$ cat src/rtl/logic_unit_pkg.sv
`default_nettype none
// ============================================================================
//  Module      : logic_unit_pkg
//  Description : Shared op codes, widths and state encoding for the
//                logic_unit_pipe ALU logic group.
//  Revision    : 1.0 - initial release
// ============================================================================
package logic_unit_pkg;

    localparam int OP_W = 4;

    // Operation select codes. 8..10 are legal only when the reduction
    // feature (LOGIC_UNIT_REDUCE_EN) is built in.
    typedef enum logic [OP_W-1:0] {
        OP_NOT  = 4'd0,
        OP_AND  = 4'd1,
        OP_OR   = 4'd2,
        OP_XOR  = 4'd3,
        OP_NAND = 4'd4,
        OP_NOR  = 4'd5,
        OP_XNOR = 4'd6,
        OP_PASS = 4'd7,
        OP_RAND = 4'd8,
        OP_ROR  = 4'd9,
        OP_RXOR = 4'd10
    } op_e;

    // Output stage occupancy: EMPTY means out_valid=0, FULL means out_valid=1.
    typedef enum logic [0:0] {
        ST_EMPTY = 1'b0,
        ST_FULL  = 1'b1
    } state_e;

endpackage : logic_unit_pkg
`default_nettype wire

$ cat src/rtl/logic_unit_core.sv
`default_nettype none
// ============================================================================
//  Module      : logic_unit_core
//  Description : Combinational op decode and bitwise compute. Produces the
//                next result and an illegal-op flag from op, a and b.
//                Macro LOGIC_UNIT_REDUCE_EN adds the reduction ops 8..10.
//  Revision    : 1.0 - initial release
// ============================================================================
module logic_unit_core
    import logic_unit_pkg::*;
#(
    parameter int WIDTH = 20
) (
    input  logic [OP_W-1:0]  op_i,
    input  logic [WIDTH-1:0] a_i,
    input  logic [WIDTH-1:0] b_i,
    output logic [WIDTH-1:0] result_o,
    output logic             illegal_o
);

    op_e op_sel;
    assign op_sel = op_e'(op_i);

    // Decode the op and compute the result; unknown codes give zero and flag illegal.
    always_comb begin
        result_o  = '0;
        illegal_o = 1'b0;
        case (op_sel)
            OP_NOT:  result_o = ~a_i;
            OP_AND:  result_o = a_i & b_i;
            OP_OR:   result_o = a_i | b_i;
            OP_XOR:  result_o = a_i ^ b_i;
            OP_NAND: result_o = ~(a_i & b_i);
            OP_NOR:  result_o = ~(a_i | b_i);
            OP_XNOR: result_o = ~(a_i ^ b_i);
            OP_PASS: result_o = a_i;
`ifdef LOGIC_UNIT_REDUCE_EN
            OP_RAND: result_o = {{(WIDTH-1){1'b0}}, &a_i};
            OP_ROR:  result_o = {{(WIDTH-1){1'b0}}, |a_i};
            OP_RXOR: result_o = {{(WIDTH-1){1'b0}}, ^a_i};
`endif
            default: begin
                result_o  = '0;
                illegal_o = 1'b1;
            end
        endcase
    end

endmodule : logic_unit_core
`default_nettype wire

$ cat src/rtl/logic_unit_pipe.sv
`default_nettype none
// ============================================================================
//  Module      : logic_unit_pipe
//  Description : One-stage registered bitwise logic unit with valid/ready
//                handshake, zero/parity/illegal flags and a saturating
//                count of consumed results. Optional reduction ops are
//                enabled with macro LOGIC_UNIT_REDUCE_EN.
//  Revision    : 1.0 - initial release
// ============================================================================
module logic_unit_pipe
    import logic_unit_pkg::*;
#(
    parameter int WIDTH = 20,
    parameter int CNT_W = 16
) (
    input  logic             clk,
    input  logic             rst,
    input  logic             in_valid,
    output logic             in_ready,
    input  logic [OP_W-1:0]  op,
    input  logic [WIDTH-1:0] a,
    input  logic [WIDTH-1:0] b,
    output logic             out_valid,
    input  logic             out_ready,
    output logic [WIDTH-1:0] result,
    output logic             zero,
    output logic             parity,
    output logic             illegal,
    output logic [CNT_W-1:0] op_count
);

    state_e           state_q, state_d;
    logic [WIDTH-1:0] result_q, result_d;
    logic             zero_q, zero_d;
    logic             parity_q, parity_d;
    logic             illegal_q, illegal_d;
    logic [CNT_W-1:0] cnt_q, cnt_d;
    logic             accept, consume;

    logic_unit_core #(
        .WIDTH(WIDTH)
    ) u_core (
        .op_i     (op),
        .a_i      (a),
        .b_i      (b),
        .result_o (result_d),
        .illegal_o(illegal_d)
    );

    // Flags are derived from the same next result so they describe the same beat.
    assign zero_d   = ~|result_d;
    assign parity_d = ^result_d;

    assign out_valid = (state_q == ST_FULL);
    assign in_ready  = !out_valid || out_ready;
    assign accept    = in_valid && in_ready;
    assign consume   = out_valid && out_ready;

    // Occupancy next-state: fill on accept, drain on consume without a refill.
    always_comb begin
        state_d = state_q;
        case (state_q)
            ST_EMPTY: if (accept) state_d = ST_FULL;
            ST_FULL:  if (consume && !accept) state_d = ST_EMPTY;
            default:  state_d = ST_EMPTY;
        endcase
    end

    // Occupancy register.
    always_ff @(posedge clk or posedge rst) begin
        if (rst) state_q <= ST_EMPTY;
        else     state_q <= state_d;
    end

    // Result and flags load together on accept and hold otherwise.
    always_ff @(posedge clk or posedge rst) begin
        if (rst) begin
            result_q  <= '0;
            zero_q    <= 1'b1;
            parity_q  <= 1'b0;
            illegal_q <= 1'b0;
        end else if (accept) begin
            result_q  <= result_d;
            zero_q    <= zero_d;
            parity_q  <= parity_d;
            illegal_q <= illegal_d;
        end
    end

    // Consumed-result counter sticks at all-ones instead of wrapping.
    always_comb begin
        cnt_d = cnt_q;
        if (consume && (cnt_q != {CNT_W{1'b1}}))
            cnt_d = cnt_q + {{(CNT_W-1){1'b0}}, 1'b1};
    end

    // Counter register.
    always_ff @(posedge clk or posedge rst) begin
        if (rst) cnt_q <= '0;
        else     cnt_q <= cnt_d;
    end

    assign result   = result_q;
    assign zero     = zero_q;
    assign parity   = parity_q;
    assign illegal  = illegal_q;
    assign op_count = cnt_q;

endmodule : logic_unit_pipe
`default_nettype wire

$ cat config.mk
export PLATFORM = ihp-sg13g2
export DESIGN_NAME = logic_unit_pipe
export DESIGN_NICKNAME = d
export VERILOG_FILES = /design/src/rtl/logic_unit_pkg.sv /design/src/rtl/logic_unit_core.sv /design/src/rtl/logic_unit_pipe.sv
export SDC_FILE = /design/constraint.sdc
export NUM_CORES = 1
export LEC_CHECK = 0
export BUFFER_PORTS_ARGS = -buffer_cell sg13g2_buf_2
export CORE_ASPECT_RATIO = 0.75
export CORE_UTILIZATION = 25
export CTS_CLUSTER_SIZE = 8
export DETAILED_ROUTE_END_ITERATION = 10
export SLEW_MARGIN = 40
export SYNTH_ARGS = -nofsm -noshare
export SYNTH_HDL_FRONTEND = slang
export SYNTH_SLANG_ARGS = --single-unit
$ cat constraint.sdc
create_clock -name clk -period 1.82 [get_ports clk]
set_clock_uncertainty 0.05 [all_clocks]
set_input_delay 0.182 -clock clk [delete_from_list [all_inputs] [get_ports clk]]
set_output_delay 0.182 -clock clk [all_outputs]
set_load 0.1 [all_outputs]
Word-level counts from Yosys, hierarchy flattened
Cells that the tools add are included.

word-level totals
  register bits = 40
  input port bits = 48
  logic and storage cells = 40

cells by class
  add/sub/neg operators = 1
  eq/ne operators = 8
  multiplexer cells = 5
  bitwise gates (word level) = 8
  reduce and logical (&&, ||, !) cells = 12

operators by type and width
  kind                                            number
  one-hot mux 20 bit (8 select lines)             1
  inverter 20 bit                                 4
  bitwise AND 20 bit                              1
  OR 20 bit                                       1
  OR reduction 20 bit                             1
  parity 20 bit                                   1
  bitwise XOR 20 bit                              1
  adder 16 x 1 -> 16 bit (second input constant)  1
  == test 4 x 3 -> 1 bit (second input constant)  4
  inequality test 16 bit (second input constant)  1
  == test 4 x 2 -> 1 bit (second input constant)  2
  OR reduction 8 bit                              1
  == test 4 x 1 -> 1 bit (second input constant)  1
  logical AND 1 bit                               4
  zero test 4 bit                                 1
  zero test 1 bit                                 3
  two-way mux 1 bit                               3
  one-hot mux 1 bit (2 select lines)              1
  logical OR 1 bit                                1
  inverter 1 bit                                  1

Longest topological paths before layout
Gate-level depths: netlist of run 1.

  depth in word-level cells = 7
  gate-level depth with buffers = 13
  depth with buffers taken out = 10

Hierarchy
From an unflattened synthesis of run 1, not the netlist that was laid out.

unflattened totals
  cells, all modules = 433
  area total of the unflattened synthesis = 6397.6 µm²

modules (own cells, without submodules)
  module           instances  cells an instance  area an instance (µm²)  seq. area each (µm²)
  logic_unit_pipe  1          148                3293.1                  1959.6
  logic_unit_core  1          285                3104.4                  0.0

Worst setup path before layout of run 1
OpenSTA, ideal clock, no wires.

  kind = register -> register
  start point = register state_q (netlist: out_valid)
  end point = register result_q[0] (netlist: result[0])
  arrival = 1836 ps
  data required time = 1644 ps
  setup slack = -192 ps
  cell stages (with the launch flop) = 6
  buffers on the path = 2
  cells stage by stage = dfrbpq_1 nand2b_1 nand2_1 buf_1 buf_1 mux2_1

on the way
  cells in the longest elaborated chain, start to end = 3

RTL lines
  item                    RTL line               RTL
  start, declared         logic_unit_pipe.sv:32  state_e state_q, state_d;
  start signal, assigned  logic_unit_pipe.sv:72  else state_q <= state_d;
  zero test 1 bit         logic_unit_pipe.sv:55  assign in_ready = !out_valid || out_ready;
  logical OR 1 bit        logic_unit_pipe.sv:55
  via in_ready            logic_unit_pipe.sv:19  output logic in_ready,
  logical AND 1 bit       logic_unit_pipe.sv:56  assign accept = in_valid && in_ready;
  end signal, assigned    logic_unit_pipe.sv:83  result_q <= result_d;
  end, declared           logic_unit_pipe.sv:33  logic [WIDTH-1:0] result_q, result_d;

The timed path passes the listed nets, and every way through them passes these cells.
A chain may end at the register's enable or synchronous reset.

Worst setup path in the final report of run 1
  start point = input port op[2]
  end point = register parity_q (netlist: parity)

on the way
  cells in the longest elaborated chain, start to end = 3
  elaborated cells on any way between the ends = 10
  those cells by class = eq/ne (7); mux (1); reduce/logical (2)

RTL lines
  item                                                  RTL line               RTL
  start, declared                                       logic_unit_pipe.sv:20  input logic [OP_W-1:0] op,
  == test 4 x 3 -> 1 bit, or another cell as far along  logic_unit_core.sv:28  case (op_sel)
  one-hot mux 20 bit (8 select lines) (*)               logic_unit_core.sv:28
  parity 20 bit (*)                                     logic_unit_pipe.sv:52  assign parity_d = ^result_d;
  end signal, assigned                                  logic_unit_pipe.sv:85  parity_q <= parity_d;
  end, declared                                         logic_unit_pipe.sv:35  logic parity_q, parity_d;

Every way passes the cells marked *; elsewhere a longest branch is shown, timed or not.

==> results.ini, run 1 <==
[drt]
num_vias=3031
drtIter0Drc=235
drt-pass1-iter-count=4
avgRoutedWirePerCell_um=27.8
post-route-drc-count=0
vias_per_cell=5.97
routed_wl_um=14100
antenna_left=0

[clock_network]
cts-root-buf=buf_8
clkTransAtPathRegs_ns=0.03
clk_latency_ns=0.17
cts_resized=0
cts_tree=done
htreeDepth=3
cts_hold_buf=0
cts_buffers=9
clk_path_buf_depth=2
cts.sinks=40
cts_setup_buffers=0

[sta]
relSlewSlack_pct=87.3
drv_slew=0
rsz0062_at_grt=false
worst_pin_slew_ns=0.318
setup_violations=0
hold_viol_final=0
fmax_mhz=609
setup_tns_ns=0
fin_crit_ns=1.64
fanout_violations=0
fin_crit_sh_pct=90.2

[setup_path]
cp_data_required_time_ns=1.81
worstRegToRegCells=9
end_kind=flop
start_kind=primary input
crit_type=in -> reg
r2r_start=op_count[2]
crit_fanout=7
reg2reg_slack_ns=0.24
endpoint=parity
crit_arrival_ns=1.63
worstSetupStartpoint=op[2]
r2r-end=op_count[9]

[finish]
nFillCells=1435
finalNonFillerCells=508
num_antenna_cells=0
num-nets-final=551
drive_gt1_share_pct=23.0
final-seq-area_um2=1960
syn_to_final_growth_pct=23.3
final_common_cell=buf_2
layout_common_cells=buf_2, buf_1, nand2_1, nor2_1, dfrbpq_1
multi_input_area_um2=3210
fin_area_um2=6810

[die]
die_area_um2=33800
num_rows=33
tapCellCount=0
core_area_um2=21300
die_h_um=164
start_util_pct=25.9
ios=89
die_w_um=207

[pwr]
p_leak_nw=937
powerDensity_nw_per_um2=471
irDropWorstVdd_uv=4510

[global_routing]
antenna_found_initial=0
grt_usage_pct=5.60
grt_pass1_wl_um=21700
grt_pass1_vias=3177
grt_start_max_net_pins=9
grt_overflow=0

[outcome]
status=finished clean

[synthesis]
ys_ff_latch=40
synth_seq_area_share_pct=35.5
ys_types=30
syn_avg_cell_area_um2=15.3
syn_area_um2=5520
netlist_instances=361
ys_warn_count=1
syn_nets=409

[placement]
place_hpwl_um=12000
dp.cells=492
placed_area_um2=6540
place.gp.congestion=0.485
portBuffers=88

[hold_path]
hold_path_class=in -> reg

[job]
cap_viol_max_count=0

[per-stage QoR]
| step | hold slack (ns) | util [%] | total power [W] | setup slack (ns) |
|---|---|---|---|---|
| after detailed placement | 0.230 | 30.7 | 0.00260 | 0.0161 |
| after global routing | 0.123 | 31.9 | 0.00334 | 0.0624 |
| after CTS | 0.126 | 31.9 | 0.00324 | 0.191 |
| after floorplan | 0.229 | - | 0.00230 | 0.00924 |
| final | 0.132 | 31.9 | 0.00321 | 0.178 |
| after global placement | 0.226 | 30.7 | 0.00258 | 0.0374 |
[layer usage]
layer,global-route usage [%],vias to the layer above,routed length (um)
Metal1,-,1607,-
Metal2,13.1,1340,7050
Metal3,9.66,84,6760
Metal4,0,0,315
Metal5,0,-,0
[worst min-delay path by stage]
stage                            from          end  slack (ns)  cells past startpoint
after floorplan              in_valid    out_valid        0.23                      1
after global placement        illegal      illegal        0.23                      2
after detailed placement  op_count[5]  op_count[5]        0.23                      1
after CTS                    in_valid    out_valid        0.13                      2
after global routing         in_valid    out_valid        0.12                      2
final                        in_valid    out_valid        0.13                      2
[Yosys cell counts]
| master | number | area share [%] |
|---|---|---|
| nand2b_1 | 10 | 1.6 |
| xnor2_1 | 26 | 6.8 |
| buf_1 | 11 | 1.4 |
| or3_1 | 2 | 0.46 |
| dfrbpq_1 | 40 | 35 |
| mux2_2 | 1 | 0.36 |
| a22oi_1 | 14 | 2.8 |
| mux2_1 | 37 | 12 |
| buf_2 | 4 | 0.66 |
| and2_1 | 3 | 0.49 |
| inv_1 | 7 | 0.69 |
| xor2_1 | 7 | 1.8 |
| o21ai_1 | 23 | 3.8 |
| inv_2 | 1 | 0.13 |
| nor4_1 | 7 | 1.4 |
| a21o_1 | 1 | 0.23 |
| nor3_1 | 1 | 0.16 |
| a21oi_1 | 18 | 3.0 |
| and4_1 | 2 | 0.53 |
| and3_1 | 5 | 1.2 |
| or2_1 | 4 | 0.66 |
| buf_8 | 5 | 2.1 |
| nand3_1 | 9 | 1.5 |
| buf_4 | 5 | 1.3 |
| nand4_1 | 2 | 0.39 |
| nor2b_1 | 9 | 1.5 |
| a221oi_1 | 23 | 6.0 |
| nor2_1 | 39 | 5.1 |
| nor2b_2 | 3 | 0.69 |
| nand2_1 | 42 | 5.5 |
[area by class of cell]
type,count,share of cell area (%)
multi-input combinational,288,47.1
sequential,40,28.8
timing repair buffer,156,19.5
clock buffer,16,3.86
inverter,8,0.666
[cells by family (layout without fill, tap and decap cells)]
| group | Yosys count | in the layout | synth area share (%) |
|---|---|---|---|
| simple gates | 138 | 138 | 21.2 |
| compound gates | 79 | 79 | 15.8 |
| flops | 40 | 40 | 35.5 |
| mux | 38 | 38 | 12.5 |
| xor+xnor | 33 | 33 | 8.68 |
| buf+inv | 33 | 180 | 6.38 |
[critical path, stage by stage]
cell and delay [ns]:
buf_2 0.10, buf_1 0.12, buf_1 0.14, and3_1 0.13, a221oi_1 0.04, nand2b_1 0.11, a21oi_1 0.13, xnor2_1 0.13
xnor2_1 0.12, xnor2_1 0.14, xnor2_1 0.12, xnor2_1 0.11, o21ai_1 0.08
[registers in the layout, indices dropped and copies added, names as in the netlist]
signal and flops:
op_count 16, parity 1, zero 1, result 20
illegal 1, out_valid 1
[power breakdown]
| part | total [W] | switching, W | internal [W] |
|---|---|---|---|
| Sequential | 0.00146 | 0.0000769 | 0.00138 |
| Clock | 0.000631 | 0.000224 | 0.000406 |
| Combinational | 0.00112 | 0.000791 | 0.000331 |
| Total | 0.00321 | 0.00109 | 0.00212 |
No activity file was read; power rests on OpenSTA's default activity.
==> run 2, diff against run 1 <==
Settings changed: SETUP_SLACK_MARGIN from default to 0.5.
==> results.ini, run 2 (synthesis gave the netlist of run 1 again) <==
[clock_network]
cts.sinks=40
clkTransAtPathRegs_ns=0.03
clk_latency_ns=0.17
cts_hold_buf=0
cts_buffers=9
cts-root-buf=buf_8
htreeDepth=3
clk_path_buf_depth=2
cts_tree=done

[pwr]
p_leak_nw=914
irDropWorstVdd_uv=3320
powerDensity_nw_per_um2=453

[sta]
relSlewSlack_pct=90.6
fin_hold_ws_ns=0.137
fmax_mhz=637
setup_violations=0
fanout_violations=0
setup_tns_ns=0
hold_viol_final=0
drv_slew=0
worst_pin_slew_ns=0.236
rsz0062_at_grt=true
fin_crit_ns=1.57
fin_crit_sh_pct=86.3

[setup_path]
r2r_start=op_count[1]
worstRegToRegCells=9
r2r-end=op_count[10]
crit_fanout=5
crit_type=in -> reg
reg2reg_slack_ns=0.47
end_kind=flop
endpoint=zero
worstSetupStartpoint=op[0]
start_kind=primary input
cp_data_required_time_ns=1.81
crit_arrival_ns=1.56

[die]
start_util_pct=25.9
die_area_um2=33800
tapCellCount=0
ios=89
die_w_um=207
die_h_um=164
core_area_um2=21300
num_rows=33

[drt]
drt-pass1-iter-count=4
drtIter0Drc=218
num_vias=3136
vias_per_cell=5.87
avgRoutedWirePerCell_um=27.9
routed_wl_um=14900
antenna_left=0
post-route-drc-count=0

[finish]
largest_register_ffs=20
multi_input_area_um2=3300
layout_common_cells=buf_2, buf_1, mux2_1, nand2_1, nor2_1
final_common_cell=buf_2
num-nets-final=577
final-seq-area_um2=1980
syn_to_final_growth_pct=32.2
nFillCells=1426
fin_area_um2=7300
drive_gt1_share_pct=29.0
num_antenna_cells=0

[global_routing]
grt_pass1_wl_um=22400
antenna_found_initial=0
grt_start_max_net_pins=9
grt_pass1_vias=3252
grt_usage_pct=5.83
grt_overflow=0

[job]
cap_viol_max_count=0

[placement]
portBuffers=88
placed_area_um2=6610
place.gp.congestion=0.510
place_hpwl_um=12200

[hold_path]
hold_path_class=in -> reg

[outcome]
status=finished clean

-- run 2: worst min-delay path by stage --
stage	from	endpoint	slack [ns]	depth (start not counted)
floorplan	in_valid	out_valid	0.23	1
CTS	in_valid	out_valid	0.13	2
detailed placement	op_count[5]	op_count[5]	0.23	1
finish	in_valid	out_valid	0.14	2
global placement	op_count[10]	op_count[10]	0.22	1
global route	in_valid	out_valid	0.14	2
-- run 2: report_power, final --
part / internal [W] / switching [W] / total (W)
combinational: 0.000382 / 0.000830 / 0.00121
clock: 0.000406 / 0.000237 / 0.000644
sequential: 0.00139 / 0.0000621 / 0.00145
-- run 2: layout make-up --
cell class / instances / area share [%]
Inverter: 8 / 0.671
Clock buffer: 16 / 3.60
Sequential cell: 40 / 27.1
Timing Repair Buffer: 182 / 23.4
Multi-Input combinational cell: 288 / 45.2
-- run 2: repair_timing --
item                       in CTS  in global routing
pin swaps                      21                 24
cloned                          0                  0
gates resized for setup        17                 17
setup buffers                  21                 11
setup endpoints to repair      10                 18
-- run 2: stage by stage --
stage | setup WS [ns] | instances | power (W) | util (%)
floorplan | 0.216 | 361 | 0.00233 | -
global placement | 0.0439 | 486 | 0.00260 | 31.0
detailed placement | -0.00726 | 486 | 0.00262 | 31.0
CTS | 0.265 | 523 | 0.00330 | 33.5
global route | 0.140 | 534 | 0.00345 | 34.3
finish | 0.250 | 534 | 0.00331 | 34.3
-- run 2: critical path: stages --
cell and delay, ns:
buf_16 0.06, nor2b_2 0.08, mux2_2 0.18, buf_2 0.10
mux2_1 0.12, a221oi_1 0.20, nor2_2 0.11, nor4_1 0.22
nand3_1 0.14, nor3_1 0.12, a21oi_1 0.06
-- run 2: layer usage --
metal   routed length [um]  GRT usage [%]
Metal5                   0              0
Metal4                 239              0
Metal3                6970           10.0
Metal2                7680           13.7
==> run 3, diff against run 2 <==
Settings changed: BUFFER_PORTS_ARGS -buffer_cell sg13g2_buf_2 to -buffer_cell sg13g2_buf_1, CORE_UTILIZATION 25 to 50, PLACE_DENSITY from default to 0.76.
==> results.ini, run 3 (synthesis gave the netlist of run 1 again) <==
[drt]
num_vias=3266
routed_wl_um=13700
drt-pass1-iter-count=4
drtIter0Drc=195
avgRoutedWirePerCell_um=25.4
post-route-drc-count=0
vias_per_cell=6.06
antenna_left=0

[die]
num_rows=23
ios=89
tapCellCount=0
die_h_um=126
die_w_um=156
start_util_pct=52.5
die_area_um2=19700
core_area_um2=10500

[global_routing]
grt_start_max_net_pins=9
grt_overflow=0
grt_pass1_vias=3222
grt_usage_pct=9.15
grt_pass1_wl_um=20900
antenna_found_initial=0

[pwr]
p_leak_nw=256
irDropWorstVdd_uv=10400
powerDensity_nw_per_um2=425

[clock_network]
cts_hold_buf=0
clkTransAtPathRegs_ns=0.04
cts_tree=done
cts_buffers=9
cts-root-buf=buf_4
cts.sinks=40
htreeDepth=3
clk_latency_ns=0.22
clk_path_buf_depth=2

[sta]
setup_violations=0
worst_pin_slew_ns=0.440
hold_viol_final=0
drv_slew=0
fmax_mhz=643
fin_crit_ns=1.55
setup_tns_ns=0
fin_crit_sh_pct=85.4
fanout_violations=0
rsz0062_at_grt=true
relSlewSlack_pct=82.5

[setup_path]
endpoint=parity
crit_type=in -> reg
crit_fanout=7
crit_path_max_incr_delay_ns=0.15
crit_arrival_ns=1.61
crit_slowest_cell=xnor2_1
r2r-end=op_count[4]
cp_common_cell=xnor2_1
worstSetupStartpoint=op[2]
critical_path_depth=14
reg2reg_slack_ns=0.38
cp_data_required_time_ns=1.87
end_kind=flop
crit_buf_inv=4
worstRegToRegCells=9
crit_family=XOR/XNOR gates
r2r_start=op_count[7]
start_kind=primary input
cp_cell_sequence=buf_8 -> buf_4 -> nor2b_2 -> buf_1 -> buf_4 -> mux2_1 -> a22oi_1 -> o21ai_1 -> xnor2_1 -> xnor2_1 -> xnor2_1 -> xnor2_1 -> xnor2_1 -> o21ai_1

[finish]
largest_register_ffs=20
final_common_cell=buf_1
final_util_pct=68.3
drive_gt1_share_pct=16.3
num_antenna_cells=0
layout_common_cells=buf_1, mux2_1, nand2_1, nor2_1, dfrbpq_1
num-nets-final=583
syn_to_final_growth_pct=30.1

[hold_path]
hold_path_class=in -> reg
min_path_cells=2

[placement]
place.gp.congestion=0.517
portBuffers=88
place_hpwl_um=10400

[outcome]
status=finished clean

[job]
cap_viol_max_count=0

run 3: cell types whose count changed in the layout (fill, tap and decap cells not counted), sizes merged:
cell  delta
buf      +5
run 3: report_power, final:
part,switching [W],internal (W)
logic,0.000830,0.000354
clock network,0.000199,0.000218
registers,0.0000620,0.00139
total,0.00109,0.00196
run 3: what timing repair did:
item,4_1_cts,5_1_grt
setup endpoints to repair,12,16
setup buffers,21,19
gates cloned,0,0
resized for setup,28,26
pin swaps,35,29
run 3: per-stage QoR:
step | area, um2 | power [W] | hold WS (ns) | std cells | setup slack (ns)
after detailed placement | 6390 | 0.00254 | 0.224 | 484 | -0.0683
after floorplan | 5690 | 0.00233 | 0.229 | 361 | 0.216
after global routing | 7180 | 0.00318 | 0.0739 | 539 | 0.151
after CTS | 6900 | 0.00300 | 0.0732 | 520 | 0.324
after global placement | 6390 | 0.00253 | 0.222 | 484 | -0.0260
final | 7180 | 0.00305 | 0.0848 | 539 | 0.266
run 3: final cells by class:
class,count,area [um2]
inverters,8,45.4
repair buffers,188,1640
fillers,506,3330
flip-flops and latches,40,1980
multi-input cells,288,3350
clock buffers,15,174
run 3: worst min path at each step:
stage                     start           to  slack, ns
floorplan              in_valid    out_valid       0.23
finish                 in_valid    out_valid       0.08
global placement    op_count[4]  op_count[4]       0.22
detailed placement  op_count[5]  op_count[5]       0.22
CTS                    in_valid    out_valid       0.07
global route           in_valid    out_valid       0.07
run 3: per-layer routing:
layer	global-route usage [%]	up-vias	routed length [um]
Metal1	-	1671	-
Metal2	23.2	1467	7260
Metal3	14.0	126	5750
Metal4	0.417	2	672
Metal5	0	-	5
